$ cat src/rtl/instruction_fetch_unit.sv
// instruction_fetch_unit: three-state fetch FSM (IDLE/REQ/DONE) owning PC and IR,
// with a bounded memory wait and a sticky FAULT for timeouts and phase-protocol errors.
module instruction_fetch_unit #(
    parameter logic [15:0] RESET_VECTOR = 16'h0000,
    parameter int          TIMEOUT      = 8
) (
    input  logic        CLK,
    input  logic        RESET,
    input  logic        FETCH,
    input  logic        DECODE,
    input  logic        EXECUTE,
    input  logic        COMMIT,
    input  logic        MEM_RDY,
    input  logic [15:0] MEM_DIN,
    input  logic        PC_LOAD,
    input  logic [15:0] PC_NEXT,
    output logic [15:0] MEM_ADDR,
    output logic        MEM_RD,
    output logic [15:0] IR,
    output logic [15:0] PC,
    output logic        STALL,
    output logic        FAULT
);
    localparam int CW = $clog2(TIMEOUT + 1);
    typedef enum logic [1:0] {IDLE, REQ, DONE} state_t;
    state_t        state;
    logic [CW-1:0] wait_cnt;
    logic          proto_err;
    assign proto_err = ($countones({FETCH, DECODE, EXECUTE, COMMIT}) > 1)
                     | (FETCH && state != IDLE) | (COMMIT && state != DONE);
    assign STALL = state == REQ;
    // A protocol error freezes everything but FAULT; the offending strobes are dropped.
    always_ff @(posedge CLK) begin
        if (RESET) begin
            state    <= IDLE;
            PC       <= RESET_VECTOR;
            IR       <= 16'h0000;
            MEM_ADDR <= 16'h0000;
            MEM_RD   <= 1'b0;
            FAULT    <= 1'b0;
            wait_cnt <= '0;
        end else if (proto_err) begin
            FAULT <= 1'b1;
        end else begin
            case (state)
                IDLE: if (FETCH) begin
                    MEM_RD   <= 1'b1;
                    MEM_ADDR <= PC;
                    wait_cnt <= '0;
                    state    <= REQ;
                end
                REQ: if (MEM_RDY) begin
                    IR     <= MEM_DIN;
                    MEM_RD <= 1'b0;
                    state  <= DONE;
                end else if (wait_cnt == CW'(TIMEOUT - 1)) begin
                    IR     <= 16'h0000;
                    MEM_RD <= 1'b0;
                    FAULT  <= 1'b1;
                    state  <= DONE;
                end else begin
                    wait_cnt <= wait_cnt + 1'b1;
                end
                DONE: if (COMMIT) begin
                    PC    <= PC_LOAD ? PC_NEXT : PC + 16'd1;
                    state <= IDLE;
                end
                default: state <= IDLE;
            endcase
        end
    end
endmodule

$ cat config.mk
export PLATFORM = ihp-sg13g2
export DESIGN_NAME = instruction_fetch_unit
export DESIGN_NICKNAME = d
export VERILOG_FILES = /design/src/rtl/instruction_fetch_unit.sv
export SDC_FILE = /design/constraint.sdc
export NUM_CORES = 1
export LEC_CHECK = 0
export ABC_AREA = 1
export BUFFER_PORTS_ARGS = -buffer_cell sg13g2_buf_2
export CORE_ASPECT_RATIO = 1.25
export CORE_MARGIN = 20
export CORE_UTILIZATION = 52
export CTS_CLUSTER_DIAMETER = 150
export CTS_CLUSTER_SIZE = 5
export DETAILED_ROUTE_END_ITERATION = 10
export PLACE_DENSITY = 0.8
export SYNTH_ARGS = -nofsm -noshare
export SYNTH_HDL_FRONTEND = slang
export SYNTH_SLANG_ARGS = --single-unit
$ cat constraint.sdc
create_clock -name CLK -period 2 [get_ports CLK]
set_input_delay 0.4 -clock CLK [delete_from_list [all_inputs] [get_ports CLK]]
set_output_delay 0.4 -clock CLK [all_outputs]
set_load 0.005 [all_outputs]
$ cat ihp-sg13g2_excerpts/config.mk
# From ihp-sg13g2/config.mk (excerpt)
# The design's config.mk overrides what is set with ?=.
export DONT_USE_CELLS += \
sg13g2_lgcp_1 \
sg13g2_sighold \
sg13g2_slgcp_1 \
sg13g2_dfrbp_2
export CORE_MARGIN ?= 17.5
export PLACE_DENSITY ?= 0.65
export MIN_ROUTING_LAYER    ?= Metal2
export MAX_ROUTING_LAYER    ?= Metal5
$ cat ihp-sg13g2_excerpts/tech.lef
# From ihp-sg13g2/lef/sg13g2_tech.lef (excerpt)
LAYER Metal1
  TYPE ROUTING ;
  DIRECTION HORIZONTAL ;
  PITCH 0.42 ;
  WIDTH 0.16 ;
END Metal1
LAYER Metal2
  TYPE ROUTING ;
  DIRECTION VERTICAL ;
  PITCH 0.48 ;
  WIDTH 0.20 ;
END Metal2
LAYER Metal3
  TYPE ROUTING ;
  DIRECTION HORIZONTAL ;
  PITCH 0.42 ;
  WIDTH 0.20 ;
END Metal3
LAYER Metal4
  TYPE ROUTING ;
  DIRECTION VERTICAL ;
  PITCH 0.48 ;
  WIDTH 0.20 ;
END Metal4
LAYER Metal5
  TYPE ROUTING ;
  DIRECTION HORIZONTAL ;
  PITCH 0.42 ;
  WIDTH 0.20 ;
END Metal5
# From ihp-sg13g2/lef/sg13g2_stdcell.lef (excerpt)
SITE CoreSite
  CLASS CORE ;
  SIZE 0.48 BY 3.78 ;
END CoreSite
$ cat ihp-sg13g2_excerpts/setRC.tcl
# From ihp-sg13g2/setRC.tcl (excerpt)
# Resistance in kohm and capacitance in pF, per um of wire. Final timing uses extracted values instead.
set_layer_rc -layer Metal2 -resistance 2.53519E-03 -capacitance 1.69121E-04
set_layer_rc -layer Metal3 -resistance 1.54329E-03 -capacitance 1.82832E-04
set_layer_rc -layer Metal4 -resistance 6.31424E-04 -capacitance 1.66454E-04
set_layer_rc -layer Metal5 -resistance 6.84051E-04 -capacitance 8.57431E-05
set_wire_rc -signal -resistance 2.07259E-03 -capacitance 1.73072E-04
set_wire_rc -clock -resistance 2.48603E-03 -capacitance 1.44812E-04
$ cat ihp-sg13g2_excerpts/cells.lib
/* Parts of the Liberty data used for synthesis and timing (excerpt, values as in the source). It
   holds, for a selection of cell families, the type with the most total area after synthesis of the
   first run. It also covers part of the worst setup path after synthesis of the first run. Some of
   that path's arcs have their delay table, with only the index points near the path's slews and
   loads. Further tables are examples, with their first few index points only. Everything else is
   left out. */
/* ihp-sg13g2/lib/sg13g2_stdcell_typ_1p20V_25C.lib */
library (sg13g2_stdcell_typ_1p20V_25C) {
  delay_model : table_lookup;
  capacitive_load_unit (1,pf);
  leakage_power_unit : "1pW";
  time_unit : "1ns";
  voltage_unit : "1V";
  nom_temperature : 25;
  nom_voltage : 1.2;
  operating_conditions (sg13g2_stdcell_typ_1p20V_25C) {
    process : 1;
    temperature : 25;
    voltage : 1.2;
  }
  power_lut_template (POWER_7x7ds1) {
    variable_1 : input_transition_time;
    variable_2 : total_output_net_capacitance;
  }
  lu_table_template (TIMING_DELAY_7x7ds1) {
    variable_1 : input_net_transition;
    variable_2 : total_output_net_capacitance;
  }
  power_lut_template (passive_POWER_7x1ds1) {
    variable_1 : input_transition_time;
  }
  cell (sg13g2_a21oi_1) {
    area : 9.072;
    cell_leakage_power : 114.477;
    pin (Y) {
      direction : "output";
      function : "!((A1*A2)+B1)";
      timing () {
        related_pin : "A2";
        timing_sense : negative_unate;
        timing_type : combinational;
        cell_fall (TIMING_DELAY_7x7ds1) {
          index_1 ("0.0186, 0.0966");
          index_2 ("0.001, 0.0234");
          values ( \
            "0.0437264, 0.138243", \
            "0.0725252, 0.175583" \
          );
        }
      }
      internal_power () {
        related_pin : "B1";
        rise_power (POWER_7x7ds1) {
          index_1 ("0.0186, 0.0966");
          index_2 ("0.001, 0.0234");
          values ( \
            "0.00220478, 0.00264468", \
            "0.00214634, 0.00240001" \
          );
        }
      }
    }
    pin (A1) {
      direction : "input";
      capacitance : 0.00301392;
    }
    pin (A2) {
      direction : "input";
      capacitance : 0.00304949;
    }
    pin (B1) {
      direction : "input";
      capacitance : 0.00287829;
    }
  }
  cell (sg13g2_buf_2) {
    area : 9.072;
    pin (X) {
      direction : "output";
      function : "A";
      timing () {
        related_pin : "A";
        timing_sense : positive_unate;
        timing_type : combinational;
        cell_fall (TIMING_DELAY_7x7ds1) {
          index_1 ("0.0186, 0.0966, 0.174");
          index_2 ("0.001, 0.0468");
          values ( \
            "0.0610477, 0.122568", \
            "0.0973287, 0.160149", \
            "0.121182, 0.185907" \
          );
        }
      }
    }
    pin (A) {
      direction : "input";
      capacitance : 0.00261926;
    }
  }
  cell (sg13g2_dfrbpq_1) {
    area : 48.9888;
    cell_leakage_power : 510.516;
    pin (Q) {
      direction : "output";
      function : "IQ";
    }
    pin (CLK) {
      direction : "input";
      capacitance : 0.00276968;
      internal_power () {
        rise_power (passive_POWER_7x1ds1) {
          index_1 ("0.0186, 0.0966, 0.174");
          values ( \
            "0.0110468, 0.0106605, 0.0106869" \
          );
        }
      }
    }
    pin (D) {
      direction : "input";
      capacitance : 0.00141962;
    }
    pin (RESET_B) {
      direction : "input";
      capacitance : 0.00508666;
    }
    ff (IQ,IQN) {
      clear : "RESET_B'";
      clocked_on : "CLK";
      next_state : "D";
    }
  }
  cell (sg13g2_inv_1) {
    area : 5.4432;
    cell_leakage_power : 63.0032;
    pin (Y) {
      direction : "output";
      function : "!(A)";
    }
    pin (A) {
      direction : "input";
      capacitance : 0.00286745;
    }
  }
  cell (sg13g2_inv_2) {
    area : 7.2576;
    pin (Y) {
      direction : "output";
      function : "!(A)";
      timing () {
        related_pin : "A";
        timing_sense : negative_unate;
        timing_type : combinational;
        cell_fall (TIMING_DELAY_7x7ds1) {
          index_1 ("0.0966, 0.174, 0.3294");
          index_2 ("0.001, 0.0468");
          values ( \
            "0.0342181, 0.117249", \
            "0.0429622, 0.15119", \
            "0.0539328, 0.201876" \
          );
        }
      }
    }
    pin (A) {
      direction : "input";
      capacitance : 0.00567488;
    }
  }
  cell (sg13g2_nand2_1) {
    area : 7.2576;
    cell_leakage_power : 81.2456;
    pin (Y) {
      direction : "output";
      function : "!(A*B)";
    }
    pin (A) {
      direction : "input";
      capacitance : 0.00288593;
    }
    pin (B) {
      direction : "input";
      capacitance : 0.00297812;
    }
  }
  cell (sg13g2_nand2b_1) {
    area : 9.072;
    pin (Y) {
      direction : "output";
      function : "!(!A_N*B)";
      timing () {
        related_pin : "B";
        timing_sense : negative_unate;
        timing_type : combinational;
        cell_fall (TIMING_DELAY_7x7ds1) {
          index_1 ("0.0186, 0.0966");
          index_2 ("0.001, 0.0234");
          values ( \
            "0.0378554, 0.132506", \
            "0.0611691, 0.167966" \
          );
        }
      }
    }
    pin (A_N) {
      direction : "input";
      capacitance : 0.00224218;
    }
    pin (B) {
      direction : "input";
      capacitance : 0.00302537;
    }
  }
  cell (sg13g2_nor2_1) {
    area : 7.2576;
    pin (Y) {
      direction : "output";
      function : "!(A+B)";
      timing () {
        related_pin : "B";
        timing_sense : negative_unate;
        timing_type : combinational;
        cell_rise (TIMING_DELAY_7x7ds1) {
          index_1 ("0.0186, 0.0966, 0.174");
          index_2 ("0.001, 0.0234");
          values ( \
            "0.0354437, 0.167884", \
            "0.0583183, 0.203188", \
            "0.0706742, 0.236449" \
          );
        }
      }
    }
    pin (A) {
      direction : "input";
      capacitance : 0.00304068;
    }
    pin (B) {
      direction : "input";
      capacitance : 0.00291906;
    }
  }
  cell (sg13g2_o21ai_1) {
    area : 9.072;
    cell_leakage_power : 126.64;
    pin (Y) {
      direction : "output";
      function : "!((A1+A2)*B1)";
      timing () {
        related_pin : "A2";
        timing_sense : negative_unate;
        timing_type : combinational;
        cell_rise (TIMING_DELAY_7x7ds1) {
          index_1 ("0.0186, 0.0966");
          index_2 ("0.001, 0.0234");
          values ( \
            "0.0584838, 0.216364", \
            "0.0878974, 0.251992" \
          );
        }
      }
    }
    pin (A1) {
      direction : "input";
      capacitance : 0.00337155;
    }
    pin (A2) {
      direction : "input";
      capacitance : 0.0033406;
    }
    pin (B1) {
      direction : "input";
      capacitance : 0.00320963;
    }
  }
}
# After elaboration in Yosys (flattened, before gate mapping)

Cells that the tools add are included.
Widths: inputs -> output; s select.

Add/subtract/negate cells: 5
Order comparisons: 1
Eq/ne operators: 10
Mux-type cells: 20
Bitwise logic cells: 3
Reductions and logical operators: 15

Operators by type and width:

| kind                  | number |
|---|---|
| $mux 16               | 3 |
| $add 16x1->16 const B | 1 |
| $mux 4                | 3 |
| $reduce_and 3->1      | 4 |
| $ne 2x2->1 const B    | 5 |
| $reduce_bool 2->1     | 5 |
| $mux 2                | 4 |
| $pmux 4 s2            | 1 |
| $reduce_and 4->1      | 2 |
| $mux 1                | 7 |
| $pmux 2 s3            | 1 |
| $reduce_and 5->1      | 1 |
| $add 1x1->2           | 2 |
| $add 4x1->4 const B   | 1 |
| $eq 4x3->1 const B    | 1 |
| $add 2x2->3           | 1 |
| $gt 3x1->1 const B    | 1 |
| $ne 3x2->1 const B    | 1 |
| $eq 2x1->1 const B    | 1 |
| $eq 2x2->1 const B    | 1 |
| $logic_and 1x1->1     | 2 |
| $logic_not 2->1       | 1 |
| $ne 2x1->1 const B    | 1 |
| $or 1x1->1            | 2 |
| 2 further kinds       | 2 |

Register bits after elaboration: 56
Input port bits: 40
Output and inout bits: 51
Word-level logic and storage cells: 61

# Longest topological paths before layout

Gate-level depths: netlist of the first run.

Depth in word-level cells: 7
Depth in mapped cells: 13
Depth with buffers taken out: 13

# Worst setup path before layout of the first run

OpenSTA, ideal clock, no wires.

Path kind: in2reg
Start point: input COMMIT
End point: register IR[0]
Setup time: 0.127 ns
Arrival time: 1.370 ns
Data required time: 1.873 ns
Setup slack: 0.503 ns
Cell stages on the path: 12
Path buffers: 1
Cells stage by stage: inv_1 > nand2b_1 > nand2b_1 > o21ai_1 > nand2_1 > nor2_1 > nand2_1 > nor2_2 > inv_2 > buf_2 > nand2_1 > a21oi_1

Longest elaborated chain between the ends: 7
Elaborated cells between the ends (all ways): 8
Classes of those cells: add/sub: 2; order compare: 1; bitwise: 3; reduce/logical: 2

RTL lines:

| element                           | RTL line | text |
|---|---|---|
| from (decl)                       | 12       | `input logic COMMIT,` |
| $add 1x1->2 (implied by the code) | 29       | `assign proto_err = ($countones({FETCH, DECODE, EXECUTE, COMMIT}) > 1)` |
| $add 2x2->3 (implied by the code) | 29       |  |
| $gt 3x1->1                        | 29       |  |
| $or 1x1->1                        | 30       | `\| (FETCH && state != IDLE) \| (COMMIT && state != DONE);` |
| $or 1x1->1 *                      | 30       |  |
| $not 1->1 (no line) *             | n/a      |  |
| $reduce_and 3->1 (no line) *      | n/a      |  |
| to (signal assigned)              | 37       | `IR <= 16'h0000;` |
| to (signal assigned)              | 53       | `IR <= MEM_DIN;` |
| to (signal assigned)              | 57       | `IR <= 16'h0000;` |
| to (decl)                         | 19       | `output logic [15:0] IR,` |

Every way passes the cells marked *; elsewhere a longest branch is shown, timed or not.
A chain may end at the register's enable or synchronous reset.

# Worst setup path after layout of the first run

Start point: register PC[1]
End point: register PC[15]

Longest elaborated chain between the ends: 2

RTL lines:

| element                | RTL line | text |
|---|---|---|
| from (decl)            | 20       | `output logic [15:0] PC,` |
| from (signal assigned) | 65       | `PC <= PC_LOAD ? PC_NEXT : PC + 16'd1;` |
| $add 16x1->16          | 65       |  |
| $mux 16                | 65       |  |

No other way between the ends.

# Cells and area after synthesis of the first run, for the excerpt's cell types

Instances and area:

| cell             | number | area (um2) |
|---|---|---|
| dfrbpq_1         | 56     | 2743.4 |
| a21oi_1          | 59     | 535.2 |
| nand2_1          | 48     | 348.4 |
| o21ai_1          | 35     | 317.5 |
| inv_1            | 41     | 223.2 |
| nor2_1           | 10     | 72.6 |
| nand2b_1         | 5      | 45.4 |
| buf_2            | 4      | 36.3 |
| inv_2            | 2      | 14.5 |
| other types (15) | 61     | 645.9 |
| total            | 321    | 4982.3 |

# Worst setup path after synthesis of the first run, arc by arc

OpenSTA, ideal clock, no wires.

Path kind: in2reg
Arrival at the input port: 0.4000 ns

Arc by arc:

| cell     | pins   | edge in and out | slew at the input (ns) | load capacitance (pF) | arc delay (ns) | arrival at the output (ns) |
|---|---|---|---|---|---|---|
| inv_1    | A->Y   | fall->rise      | 0.0000                 | 0.0066                | 0.0307         | 0.4307 |
| nand2b_1 | B->Y   | rise->fall      | 0.0312                 | 0.0052                | 0.0600         | 0.4906 |
| nand2b_1 | A_N->Y | fall->fall      | 0.0460                 | 0.0032                | 0.0832         | 0.5739 |
| o21ai_1  | A2->Y  | fall->rise      | 0.0391                 | 0.0088                | 0.1220         | 0.6959 |
| nand2_1  | A->Y   | rise->fall      | 0.1245                 | 0.0088                | 0.0999         | 0.7958 |
| nor2_1   | B->Y   | fall->rise      | 0.0786                 | 0.0029                | 0.0653         | 0.8611 |
| nand2_1  | A->Y   | rise->fall      | 0.0547                 | 0.0112                | 0.0872         | 0.9483 |
| nor2_2   | B->Y   | fall->rise      | 0.0790                 | 0.0259                | 0.1331         | 1.0814 |
| inv_2    | A->Y   | rise->fall      | 0.1283                 | 0.0225                | 0.0816         | 1.1630 |
| buf_2    | A->X   | fall->fall      | 0.0588                 | 0.0286                | 0.1173         | 1.2803 |
| nand2_1  | A->Y   | fall->rise      | 0.0565                 | 0.0031                | 0.0399         | 1.3202 |
| a21oi_1  | A2->Y  | rise->fall      | 0.0307                 | 0.0014                | 0.0500         | 1.3702 |

Arrival time: 1.3702 ns
Data required time: 1.8732 ns
Setup slack: 0.5030 ns

==> results.py, run 1 <==
metrics = {
    "outcome": {
        "status": "completed",
    },
    "power": {
        "swShare_pct": 15.7,
        "combinational_power_share_pct": 8.1,
        "pwr-share-seq_pct": 73.9,
        "irDropWorstVdd_mv": 4.00,
        "power.net_switching_mw": 0.336,
        "power.static_leakage_nw": 207,
        "power.internal_mw": 1.80,
        "clockPowerShare_pct": 17.9,
        "power_per_cell_area_nw_per_um2": 334,
        "p_total_mw": 2.14,
    },
    "logic_synthesis": {
        "synth_seq_area_share_pct": 55.1,
        "synth.avg_cell_area_um2": 15.5,
        "ys_types": 24,
        "postSynthRegisterBits": 56,
        "postSynthCellCount": 321,
        "mappedNetlistArea_um2": 4980,
        "synth_warnings": 1,
    },
    "die": {
        "die_area_um2": 19100,
        "tap_cells": 0,
        "die_width_um": 128,
        "die_h_um": 149,
        "pin_count": 91,
        "coreArea_um2": 9250,
        "fp-row-count": 28,
        "initial_utilization_pct": 53.9,
    },
    "grt": {
        "first_global_vias": 2601,
        "grt-busiest-layer": "Metal2",
        "grtUsagemetal4_pct": 0,
        "global_route.usage.total_pct": 7.49,
        "wire_length_of_the_first_global_routing_pass_um": 15800,
        "antenna_violations_before_repair": 0,
        "maximum_number_of_pins_on_one_net_before_global_route_repair": 9,
        "globalRoutemetal3Util_pct": 11.4,
        "globalRouteOverflowTotal": 0,
        "metal2_usage_pct": 19.6,
    },
    "setup_path": {
        "setup.worst_path.start_class": "flop",
        "critical_path.endpoint_type": "flop",
        "worst-path-buf-inv": 0,
        "crit_top_cell": "sg13g2_nor3_2",
        "data_arrival_at_the_endpoint_of_the_critical_path_ns": 1.81,
        "worst-path-max-fanout": 4,
        "cp_slowest_cell": "sg13g2_nand4_1",
        "path_delay_family": "simple AND/OR/NAND/NOR gates",
        "path_cells": "nand2_2, nor3_2, nand4_1, nor3_2, nand4_1, nor3_2, nand3_1, nand3_1, nand2_1, a21oi_2",
        "required_ns": 2.10,
        "crit_path_max_incr_delay_ns": 0.28,
        "kind_of_critical_path": "reg2reg",
    },
    "clock_network": {
        "clock_path_buffers": 2,
        "cts_resized": 0,
        "h_tree_levels": 3,
        "clockRootBuffer": "sg13g2_buf_4",
        "clock_pin_slew_on_the_worst_setup_and_hold_paths_ns": 0.05,
        "clk-insertion-delay-late_ns": 0.23,
        "clock_sinks": 56,
        "post_cts_hold_buffer_count": 0,
        "numCtsBuffers": 9,
        "cts_tree": "built",
        "cts.repair_timing.setup_buffer_count": 0,
    },
    "sta": {
        "hold_viol": 0,
        "finalCriticalPeriod_ns": 1.71,
        "max-slew-margin-rel_pct": 88.6,
        "timing.clock.skew_ns": 0.00482,
        "report.final.setup_viol": 0,
        "timing_max_transition_violations_final": 0,
        "timing.setup.tns_ns": 0,
        "grt_setup_unrepaired": "no",
        "min_period_over_period_pct": 85.6,
        "tightest_slew_ns": 0.286,
        "drv_fanout": 0,
        "fmaxAchievable_ghz": 0.584,
    },
    "route": {
        "routed-via-count": 2591,
        "routed-wl-metal4_um": 296,
        "avgViaCountPerCell": 5.32,
        "route.antenna.remaining_nets": 0,
        "routedWlPerCell_um": 21.1,
        "route.detailed.drc": 0,
        "drt_first_iter_violations": 139,
        "drt_pass1_iterations": 4,
        "detailed_route_wl_um": 10300,
        "wl_metal3_um": 4490,
        "wl_metal2_um": 5500,
    },
    "finish": {
        "most-common-layout-cells": "sg13g2_buf_2 (91), sg13g2_a21oi_1 (59), sg13g2_dfrbpq_1 (56), sg13g2_tiehi (56), sg13g2_nand2_1 (48)",
        "final_net_count": 529,
        "final_common_cell": "sg13g2_buf_2",
        "layout.cells.non_filler": 487,
        "flow.area_growth_from_synthesis_pct": 28.3,
        "share_of_layout_cells_above_drive_strength_1_pct": 22.4,
        "number_of_filler_cells_placed_in_the_layout": 466,
        "multi_input_area_um2": 1850,
        "n_antenna_cell": 0,
        "sequential_cell_area_in_the_final_layout_um2": 2740,
    },
    "job": {
        "timing.max_cap.violations": 0,
    },
    "place": {
        "io_buffers": 90,
        "gpl.final_weighted_congestion": 0.548,
        "dp.final_hpwl_um": 8610,
        "place_inst": 478,
    },
    "worst_hold_path": {
        "worstHoldPathType": "reg2reg",
    },
}
[power by group through the flow]
stage,clock (mW),sequential (mW),combinational (mW)
after floorplan,0,1.60,0.0877
final,0.383,1.58,0.173
after global placement,0,1.60,0.169
after CTS,0.405,1.58,0.173
after detailed placement,0,1.60,0.172
after global routing,0.445,1.58,0.194
[Yosys cell counts]
master | instances | area [um2]
sg13g2_a21oi_1 | 59 | 535
sg13g2_dfrbpq_1 | 56 | 2740
sg13g2_nand2_1 | 48 | 348
sg13g2_inv_1 | 41 | 223
sg13g2_o21ai_1 | 35 | 318
sg13g2_nand3_1 | 18 | 163
sg13g2_buf_1 | 12 | 87.1
sg13g2_nor2_1 | 10 | 72.6
sg13g2_a221oi_1 | 7 | 102
sg13g2_nand2b_1 | 5 | 45.4
sg13g2_nor3_1 | 5 | 45.4
sg13g2_a21o_1 | 4 | 50.8
sg13g2_buf_2 | 4 | 36.3
sg13g2_nor3_2 | 3 | 49.0
sg13g2_inv_2 | 2 | 14.5
sg13g2_nand4_1 | 2 | 21.8
sg13g2_nor2_2 | 2 | 21.8
sg13g2_xnor2_1 | 2 | 29.0
sg13g2_a21oi_2 | 1 | 14.5
sg13g2_buf_8 | 1 | 23.6
sg13g2_nand2_2 | 1 | 10.9
sg13g2_nor2b_1 | 1 | 9.07
sg13g2_nor4_1 | 1 | 10.9
sg13g2_tiehi | 1 | 7.26
[through the flow]
step | setup slack, ns | area (um2) | util, % | hold slack, ns
floorplan | 0.503 | 5380 | - | 0.258
CTS | 0.272 | 6390 | 69.2 | 0.287
detailed placement | 0.219 | 6260 | 67.7 | 0.273
finish | 0.287 | 6390 | 69.2 | 0.284
global placement | 0.297 | 6260 | 67.7 | 0.269
global route | 0.146 | 6390 | 69.2 | 0.298
[per-layer routing]
metal	vias to the layer above	part of all wire (%)
Metal5	-	0
Metal4	0	2.9
Metal3	52	44
Metal2	1143	53
Metal1	1396	-
[logic make-up after synthesis]
logic type | after synthesis | share of synthesized area, %
AO/OA/AOI/OAI | 106 | 20.5
AND/OR/NAND/NOR | 96 | 16.0
buffers and inverters | 60 | 7.72
flip-flops | 56 | 55.1
XOR/XNOR | 2 | 0.583
other | 1 | 0.146
[path summary, 6_finish.rpt]
path | start | to | slack [ns] | depth (start not counted)
hold reg to reg | wait_cnt[3] | wait_cnt[3] | 0.28 | 1
hold / removal | wait_cnt[3] | wait_cnt[3] | 0.28 | 1
setup reg to reg | PC[1] | PC[15] | 0.29 | 10
setup / recovery | PC[1] | PC[15] | 0.29 | 10
[final cells by class]
class,count,share of cell area (%)
Sequential cell,56,42.9
Multi-Input combinational cell,204,28.9
Timing Repair Buffer,119,16.1
Tie cell,56,6.36
Inverter,43,3.72
Clock buffer,9,2.04
[sequential cells by signal, indices dropped and copies added (netlist names)]
signal and count:
IR 16, PC 16, wait_cnt 4, MEM_ADDR 16, state 2, FAULT 1
MEM_RD 1
Power figures use the tool's default switching activity.
==> inputs of run 2 (changes only) <==
CORE_MARGIN = 22   (was 20)
==> results.py, run 2 (synthesized netlist as in run 1, its figures left out) <==
metrics = {
    "grt": {
        "first_global_vias": 2602,
        "global_route.usage.total_pct": 7.47,
        "antenna_violations_before_repair": 0,
        "globalRouteOverflowTotal": 0,
        "maximum_number_of_pins_on_one_net_before_global_route_repair": 9,
        "wire_length_of_the_first_global_routing_pass_um": 16900,
    },
    "sta": {
        "report.final.setup_viol": 0,
        "min_period_over_period_pct": 85.3,
        "max-slew-margin-rel_pct": 88.1,
        "tightest_slew_ns": 0.298,
        "fmaxAchievable_ghz": 0.586,
        "hold_viol": 0,
        "drv_fanout": 0,
        "grt_setup_unrepaired": "no",
        "timing.setup.tns_ns": 0,
        "finalCriticalPeriod_ns": 1.71,
        "timing_max_transition_violations_final": 0,
        "timing.clock.skew_ns": 0.00492,
    },
    "finish": {
        "layout.core_utilization_pct": 69.4,
        "flow.area_growth_from_synthesis_pct": 28.8,
        "multi_input_area_um2": 1850,
        "sequential_cell_area_in_the_final_layout_um2": 2740,
        "final_net_count": 530,
        "most-common-layout-cells": "sg13g2_buf_2 (90), sg13g2_a21oi_1 (59), sg13g2_dfrbpq_1 (56), sg13g2_tiehi (56), sg13g2_nand2_1 (48)",
        "n_antenna_cell": 0,
        "number_of_filler_cells_placed_in_the_layout": 465,
        "final_common_cell": "sg13g2_buf_2",
        "top_flop_regs": "IR (16), MEM_ADDR (16), PC (16)",
        "layout.cells.non_filler": 488,
        "share_of_layout_cells_above_drive_strength_1_pct": 22.3,
    },
    "setup_path": {
        "required_ns": 2.10,
        "kind_of_critical_path": "reg2reg",
        "critical_path.endpoint_type": "flop",
        "data_arrival_at_the_endpoint_of_the_critical_path_ns": 1.80,
        "reg2reg_depth": 9,
        "worst_r2r_startpoint": "PC[1]",
        "rrSetupSlack_ns": 0.29,
        "setup.worst_path.start_class": "flop",
        "worst-path-max-fanout": 4,
        "r2r-end": "PC[14]",
    },
    "place": {
        "io_buffers": 90,
        "gpl.final_weighted_congestion": 0.544,
        "dp.final_hpwl_um": 9170,
        "place_inst": 479,
    },
    "clock_network": {
        "cts.repair_timing.setup_buffer_count": 0,
        "numCtsBuffers": 9,
        "clk-insertion-delay-late_ns": 0.23,
        "clock_pin_slew_on_the_worst_setup_and_hold_paths_ns": 0.05,
        "cts_resized": 0,
        "h_tree_levels": 3,
        "clockRootBuffer": "sg13g2_buf_4",
        "post_cts_hold_buffer_count": 0,
        "clock_sinks": 56,
        "clock_path_buffers": 2,
        "cts_tree": "built",
    },
    "die": {
        "die_h_um": 153,
        "pin_count": 91,
        "tap_cells": 0,
        "coreArea_um2": 9250,
        "die_area_um2": 20200,
        "initial_utilization_pct": 53.9,
        "die_width_um": 132,
        "fp-row-count": 28,
    },
    "route": {
        "routedWlPerCell_um": 22.4,
        "routed-via-count": 2582,
        "route.antenna.remaining_nets": 0,
        "drt_pass1_iterations": 4,
        "route.detailed.drc": 0,
        "drt_first_iter_violations": 150,
        "avgViaCountPerCell": 5.29,
        "detailed_route_wl_um": 10900,
    },
    "job": {
        "timing.max_cap.violations": 0,
    },
    "worst_hold_path": {
        "worstHoldPathType": "reg2reg",
        "holdCritStartpoint": "wait_cnt[0]",
        "endpoint_of_the_worst_hold_timing_path": "wait_cnt[0]",
        "timing.hold.worst_path_depth": 1,
    },
    "power": {
        "power.internal_mw": 1.80,
        "swShare_pct": 16.1,
        "power_per_cell_area_nw_per_um2": 335,
        "clockPowerShare_pct": 18.1,
        "irDropWorstVdd_mv": 5.13,
        "power.net_switching_mw": 0.345,
        "power.static_leakage_nw": 206,
        "pwr-share-seq_pct": 73.5,
        "combinational_power_share_pct": 8.3,
    },
    "outcome": {
        "status": "completed",
    },
}
[run 2: power by group through the flow]
stage	Combinational, mW	Clock, mW	Sequential [mW]
detailed placement	0.177	0	1.60
global placement	0.172	0	1.60
CTS	0.177	0.402	1.58
floorplan	0.0877	0	1.60
finish	0.179	0.389	1.58
global route	0.200	0.440	1.58
[run 2: area by class of cell]
cell class	count	share of cell area, %
tie	56	6.33
inverter	43	3.70
clock buffer	9	2.04
multi-input combinational	204	28.8
timing repair buffer	120	16.4
sequential	56	42.8
[run 2: routing by layer]
layer   wire length [um]  track usage [%]  up-vias
Metal3              4610             10.9       50
Metal1                 -                -     1401
Metal2              6050             20.1     1131
Metal4               253                0        0
Metal5                 0                0        -
[run 2: critical path, cell delays in order, from the launching register on]
cell,delay (ns)
sg13g2_dfrbpq_1,0.22
sg13g2_nand2_2,0.09
sg13g2_nor3_2,0.14
sg13g2_nand4_1,0.20
sg13g2_nor3_2,0.12
sg13g2_nand4_1,0.28
sg13g2_nor3_2,0.22
sg13g2_xnor2_1,0.14
sg13g2_o21ai_1,0.08
sg13g2_a21oi_1,0.08
[run 2: worst max-delay path by stage]
stage,startpoint,endpoint,slack [ns]
after floorplan,COMMIT,IR[0],0.50
after global placement,COMMIT,IR[10],0.30
after detailed placement,COMMIT,IR[10],0.21
after CTS,PC[1],PC[14],0.28
after global routing,PC[1],PC[14],0.13
final,PC[1],PC[14],0.29
[run 2: through the flow]
step / total power, mW / worst slack (ns) / hold slack, ns / cell area (um2)
floorplan: 1.69 / 0.503 / 0.258 / 5380
global placement: 1.77 / 0.301 / 0.271 / 6290
detailed placement: 1.78 / 0.212 / 0.285 / 6290
CTS: 2.16 / 0.281 / 0.300 / 6420
global route: 2.22 / 0.132 / 0.305 / 6420
finish: 2.15 / 0.294 / 0.293 / 6420
==> inputs of run 3 (changes only) <==
ABC_AREA = 0   (was 1)
CORE_UTILIZATION = 54   (was 52)
PLACE_DENSITY = 0.81   (was 0.8)
==> results.py, run 3 <==
metrics = {
    "sta": {
        "hold_viol": 0,
        "report.final.setup_viol": 0,
        "grt_setup_unrepaired": "no",
        "max-slew-margin-rel_pct": 84.3,
        "finalCriticalPeriod_ns": 1.49,
        "fmaxAchievable_ghz": 0.670,
        "tightest_slew_ns": 0.395,
        "timing_max_transition_violations_final": 0,
        "timing.setup.tns_ns": 0,
        "min_period_over_period_pct": 74.6,
        "timing.clock.skew_ns": 0.00816,
        "drv_fanout": 0,
    },
    "logic_synthesis": {
        "share_of_the_synthesized_area_in_the_top_cell_type_pct": 49.3,
        "postSynthCellCount": 359,
        "yosys_most_used_dff": "sg13g2_dfrbpq_1",
        "synth_common_cells": "sg13g2_a21oi_1 (57), sg13g2_dfrbpq_1 (56), sg13g2_nand2_1 (48)",
        "synth.area.top_cells": "sg13g2_dfrbpq_1 (49%), sg13g2_a21oi_1 (9.3%), sg13g2_nand2_1 (6.3%)",
        "synth.avg_cell_area_um2": 15.5,
        "ys_types": 29,
        "mappedNetlistArea_um2": 5560,
        "synth_warnings": 1,
        "synth_seq_area_share_pct": 49.3,
        "postSynthRegisterBits": 56,
        "post-synth-top-count-cell": "sg13g2_a21oi_1",
        "synth_area_leader_cell": "sg13g2_dfrbpq_1",
    },
    "setup_path": {
        "required_ns": 2.10,
        "critical_path.endpoint_type": "flop",
        "setup.worst_path.start_class": "flop",
        "kind_of_critical_path": "reg2reg",
        "data_arrival_at_the_endpoint_of_the_critical_path_ns": 1.59,
        "rrSetupSlack_ns": 0.51,
        "worst-path-max-fanout": 7,
    },
    "finish": {
        "most-common-layout-cells": "sg13g2_buf_2 (92), sg13g2_a21oi_1 (57), sg13g2_dfrbpq_1 (56), sg13g2_tiehi (56), sg13g2_nand2_1 (48)",
        "flow.area_growth_from_synthesis_pct": 22.9,
        "share_of_layout_cells_above_drive_strength_1_pct": 20.0,
        "number_of_filler_cells_placed_in_the_layout": 507,
        "layout.core_utilization_pct": 69.1,
        "multi_input_area_um2": 2420,
        "final_common_cell": "sg13g2_buf_2",
        "final_net_count": 563,
        "sequential_cell_area_in_the_final_layout_um2": 2740,
        "top_flop_regs": "IR (16), MEM_ADDR (16), PC (16)",
        "n_antenna_cell": 0,
    },
    "die": {
        "fp-row-count": 29,
        "die_h_um": 157,
        "initial_utilization_pct": 56.2,
        "coreArea_um2": 9890,
        "die_width_um": 135,
        "pin_count": 91,
        "tap_cells": 0,
        "die_area_um2": 21200,
    },
    "route": {
        "routed-via-count": 2899,
        "drt_pass1_iterations": 4,
        "avgViaCountPerCell": 5.56,
        "drt_first_iter_violations": 206,
        "route.antenna.remaining_nets": 0,
        "routedWlPerCell_um": 22.7,
        "route.detailed.drc": 0,
        "detailed_route_wl_um": 11800,
    },
    "place": {
        "io_buffers": 90,
        "dp.final_hpwl_um": 9710,
        "gpl.final_weighted_congestion": 0.539,
    },
    "clock_network": {
        "clk-insertion-delay-late_ns": 0.23,
        "clockRootBuffer": "sg13g2_buf_4",
        "clock_sinks": 56,
        "cts_tree": "built",
        "cts_resized": 0,
        "clock_path_buffers": 2,
        "h_tree_levels": 3,
        "cts.repair_timing.setup_buffer_count": 0,
        "numCtsBuffers": 9,
        "clock_pin_slew_on_the_worst_setup_and_hold_paths_ns": 0.05,
        "post_cts_hold_buffer_count": 0,
    },
    "power": {
        "power.internal_mw": 1.73,
        "pwr-share-seq_pct": 74.6,
        "swShare_pct": 15.1,
        "clockPowerShare_pct": 19.5,
        "irDropWorstVdd_mv": 3.10,
        "power_per_cell_area_nw_per_um2": 297,
        "combinational_power_share_pct": 5.9,
        "power.net_switching_mw": 0.306,
        "power.static_leakage_nw": 218,
    },
    "job": {
        "timing.max_cap.violations": 0,
    },
    "worst_hold_path": {
        "worstHoldPathType": "reg2reg",
    },
    "outcome": {
        "status": "completed",
    },
    "grt": {
        "antenna_violations_before_repair": 0,
        "global_route.usage.total_pct": 7.78,
        "maximum_number_of_pins_on_one_net_before_global_route_repair": 9,
        "wire_length_of_the_first_global_routing_pass_um": 18300,
        "first_global_vias": 2855,
        "globalRouteOverflowTotal": 0,
    },
}
==> run 3: cell types whose count changed after synthesis, moves of 5 or more <==
cell             change
sg13g2_inv_1        -30
sg13g2_nand2b_1     +19
sg13g2_nor2_1       +16
sg13g2_o21ai_1      -13
sg13g2_a22oi_1      +10
sg13g2_nand3_1       +9
sg13g2_nand4_1       +6
sg13g2_and2_1        +5
sg13g2_buf_8         +5
==> run 3: cells by family after synthesis <==
logic type	after synthesis	share of synthesized area, %
and+or+nand+nor	161	25.1
other	1	0.131
DFF	56	49.3
AOI/OAI and AO/OA	100	17.5
buffers and inverters	38	7.02
xor gates and xnor gates	1	0.261
muxes	2	0.653
==> run 3: path summary, 6_finish.rpt <==
check                                 start           to  cells after the start
worst max-delay path            wait_cnt[0]        IR[6]                      7
worst min-delay path            MEM_ADDR[3]  MEM_ADDR[3]                      2
worst max register to register  wait_cnt[0]        IR[6]                      7
worst min register to register  MEM_ADDR[3]  MEM_ADDR[3]                      2
==> run 3: critical path, cell delays in order (launching register included) <==
cell,delay [ns]
sg13g2_dfrbpq_1,0.25
sg13g2_nand3_1,0.18
sg13g2_or2_1,0.16
sg13g2_a221oi_1,0.23
sg13g2_buf_1,0.19
sg13g2_buf_1,0.17
sg13g2_nand3_1,0.11
sg13g2_a21oi_1,0.09
==> run 3: per-layer routing <==
layer	share of wire, %	wire length (um)	up-vias	track usage [%]
Metal5	0	0	-	0
Metal3	41	4900	65	10.9
Metal2	55	6540	1278	21.5
Metal4	3.3	395	0	0.136
Metal1	-	-	1556	-
==> run 3: final cells by class <==
cell class	instances	share of cell area, %
Multi-Input combinational cell	264	35.4
Inverter	11	0.876
Timing Repair Buffer	125	15.7
Tie cell	56	5.95
Sequential cell	56	40.1
Clock buffer	9	1.91
==> run 3: power by group through the flow <==
stage	Sequential, mW	Combinational, mW	Clock, mW
floorplan	1.54	0.0714	0
global placement	1.54	0.113	0
detailed placement	1.54	0.117	0
CTS	1.52	0.117	0.408
global route	1.51	0.133	0.446
finish	1.52	0.119	0.397
==> run 3: metrics by stage <==
step / cell area, um2 / instances / power, mW / worst slack, ns / hold WS [ns]
2_1_floorplan: 5960 / 414 / 1.61 / 0.746 / 0.275
3_3_place_gp: 6700 / 512 / 1.65 / 0.377 / 0.286
3_5_place_dp: 6700 / 512 / 1.66 / 0.302 / 0.290
4_1_cts: 6830 / 521 / 2.04 / 0.508 / 0.305
5_1_grt: 6830 / 521 / 2.09 / 0.345 / 0.318
6_report: 6830 / 521 / 2.03 / 0.508 / 0.302
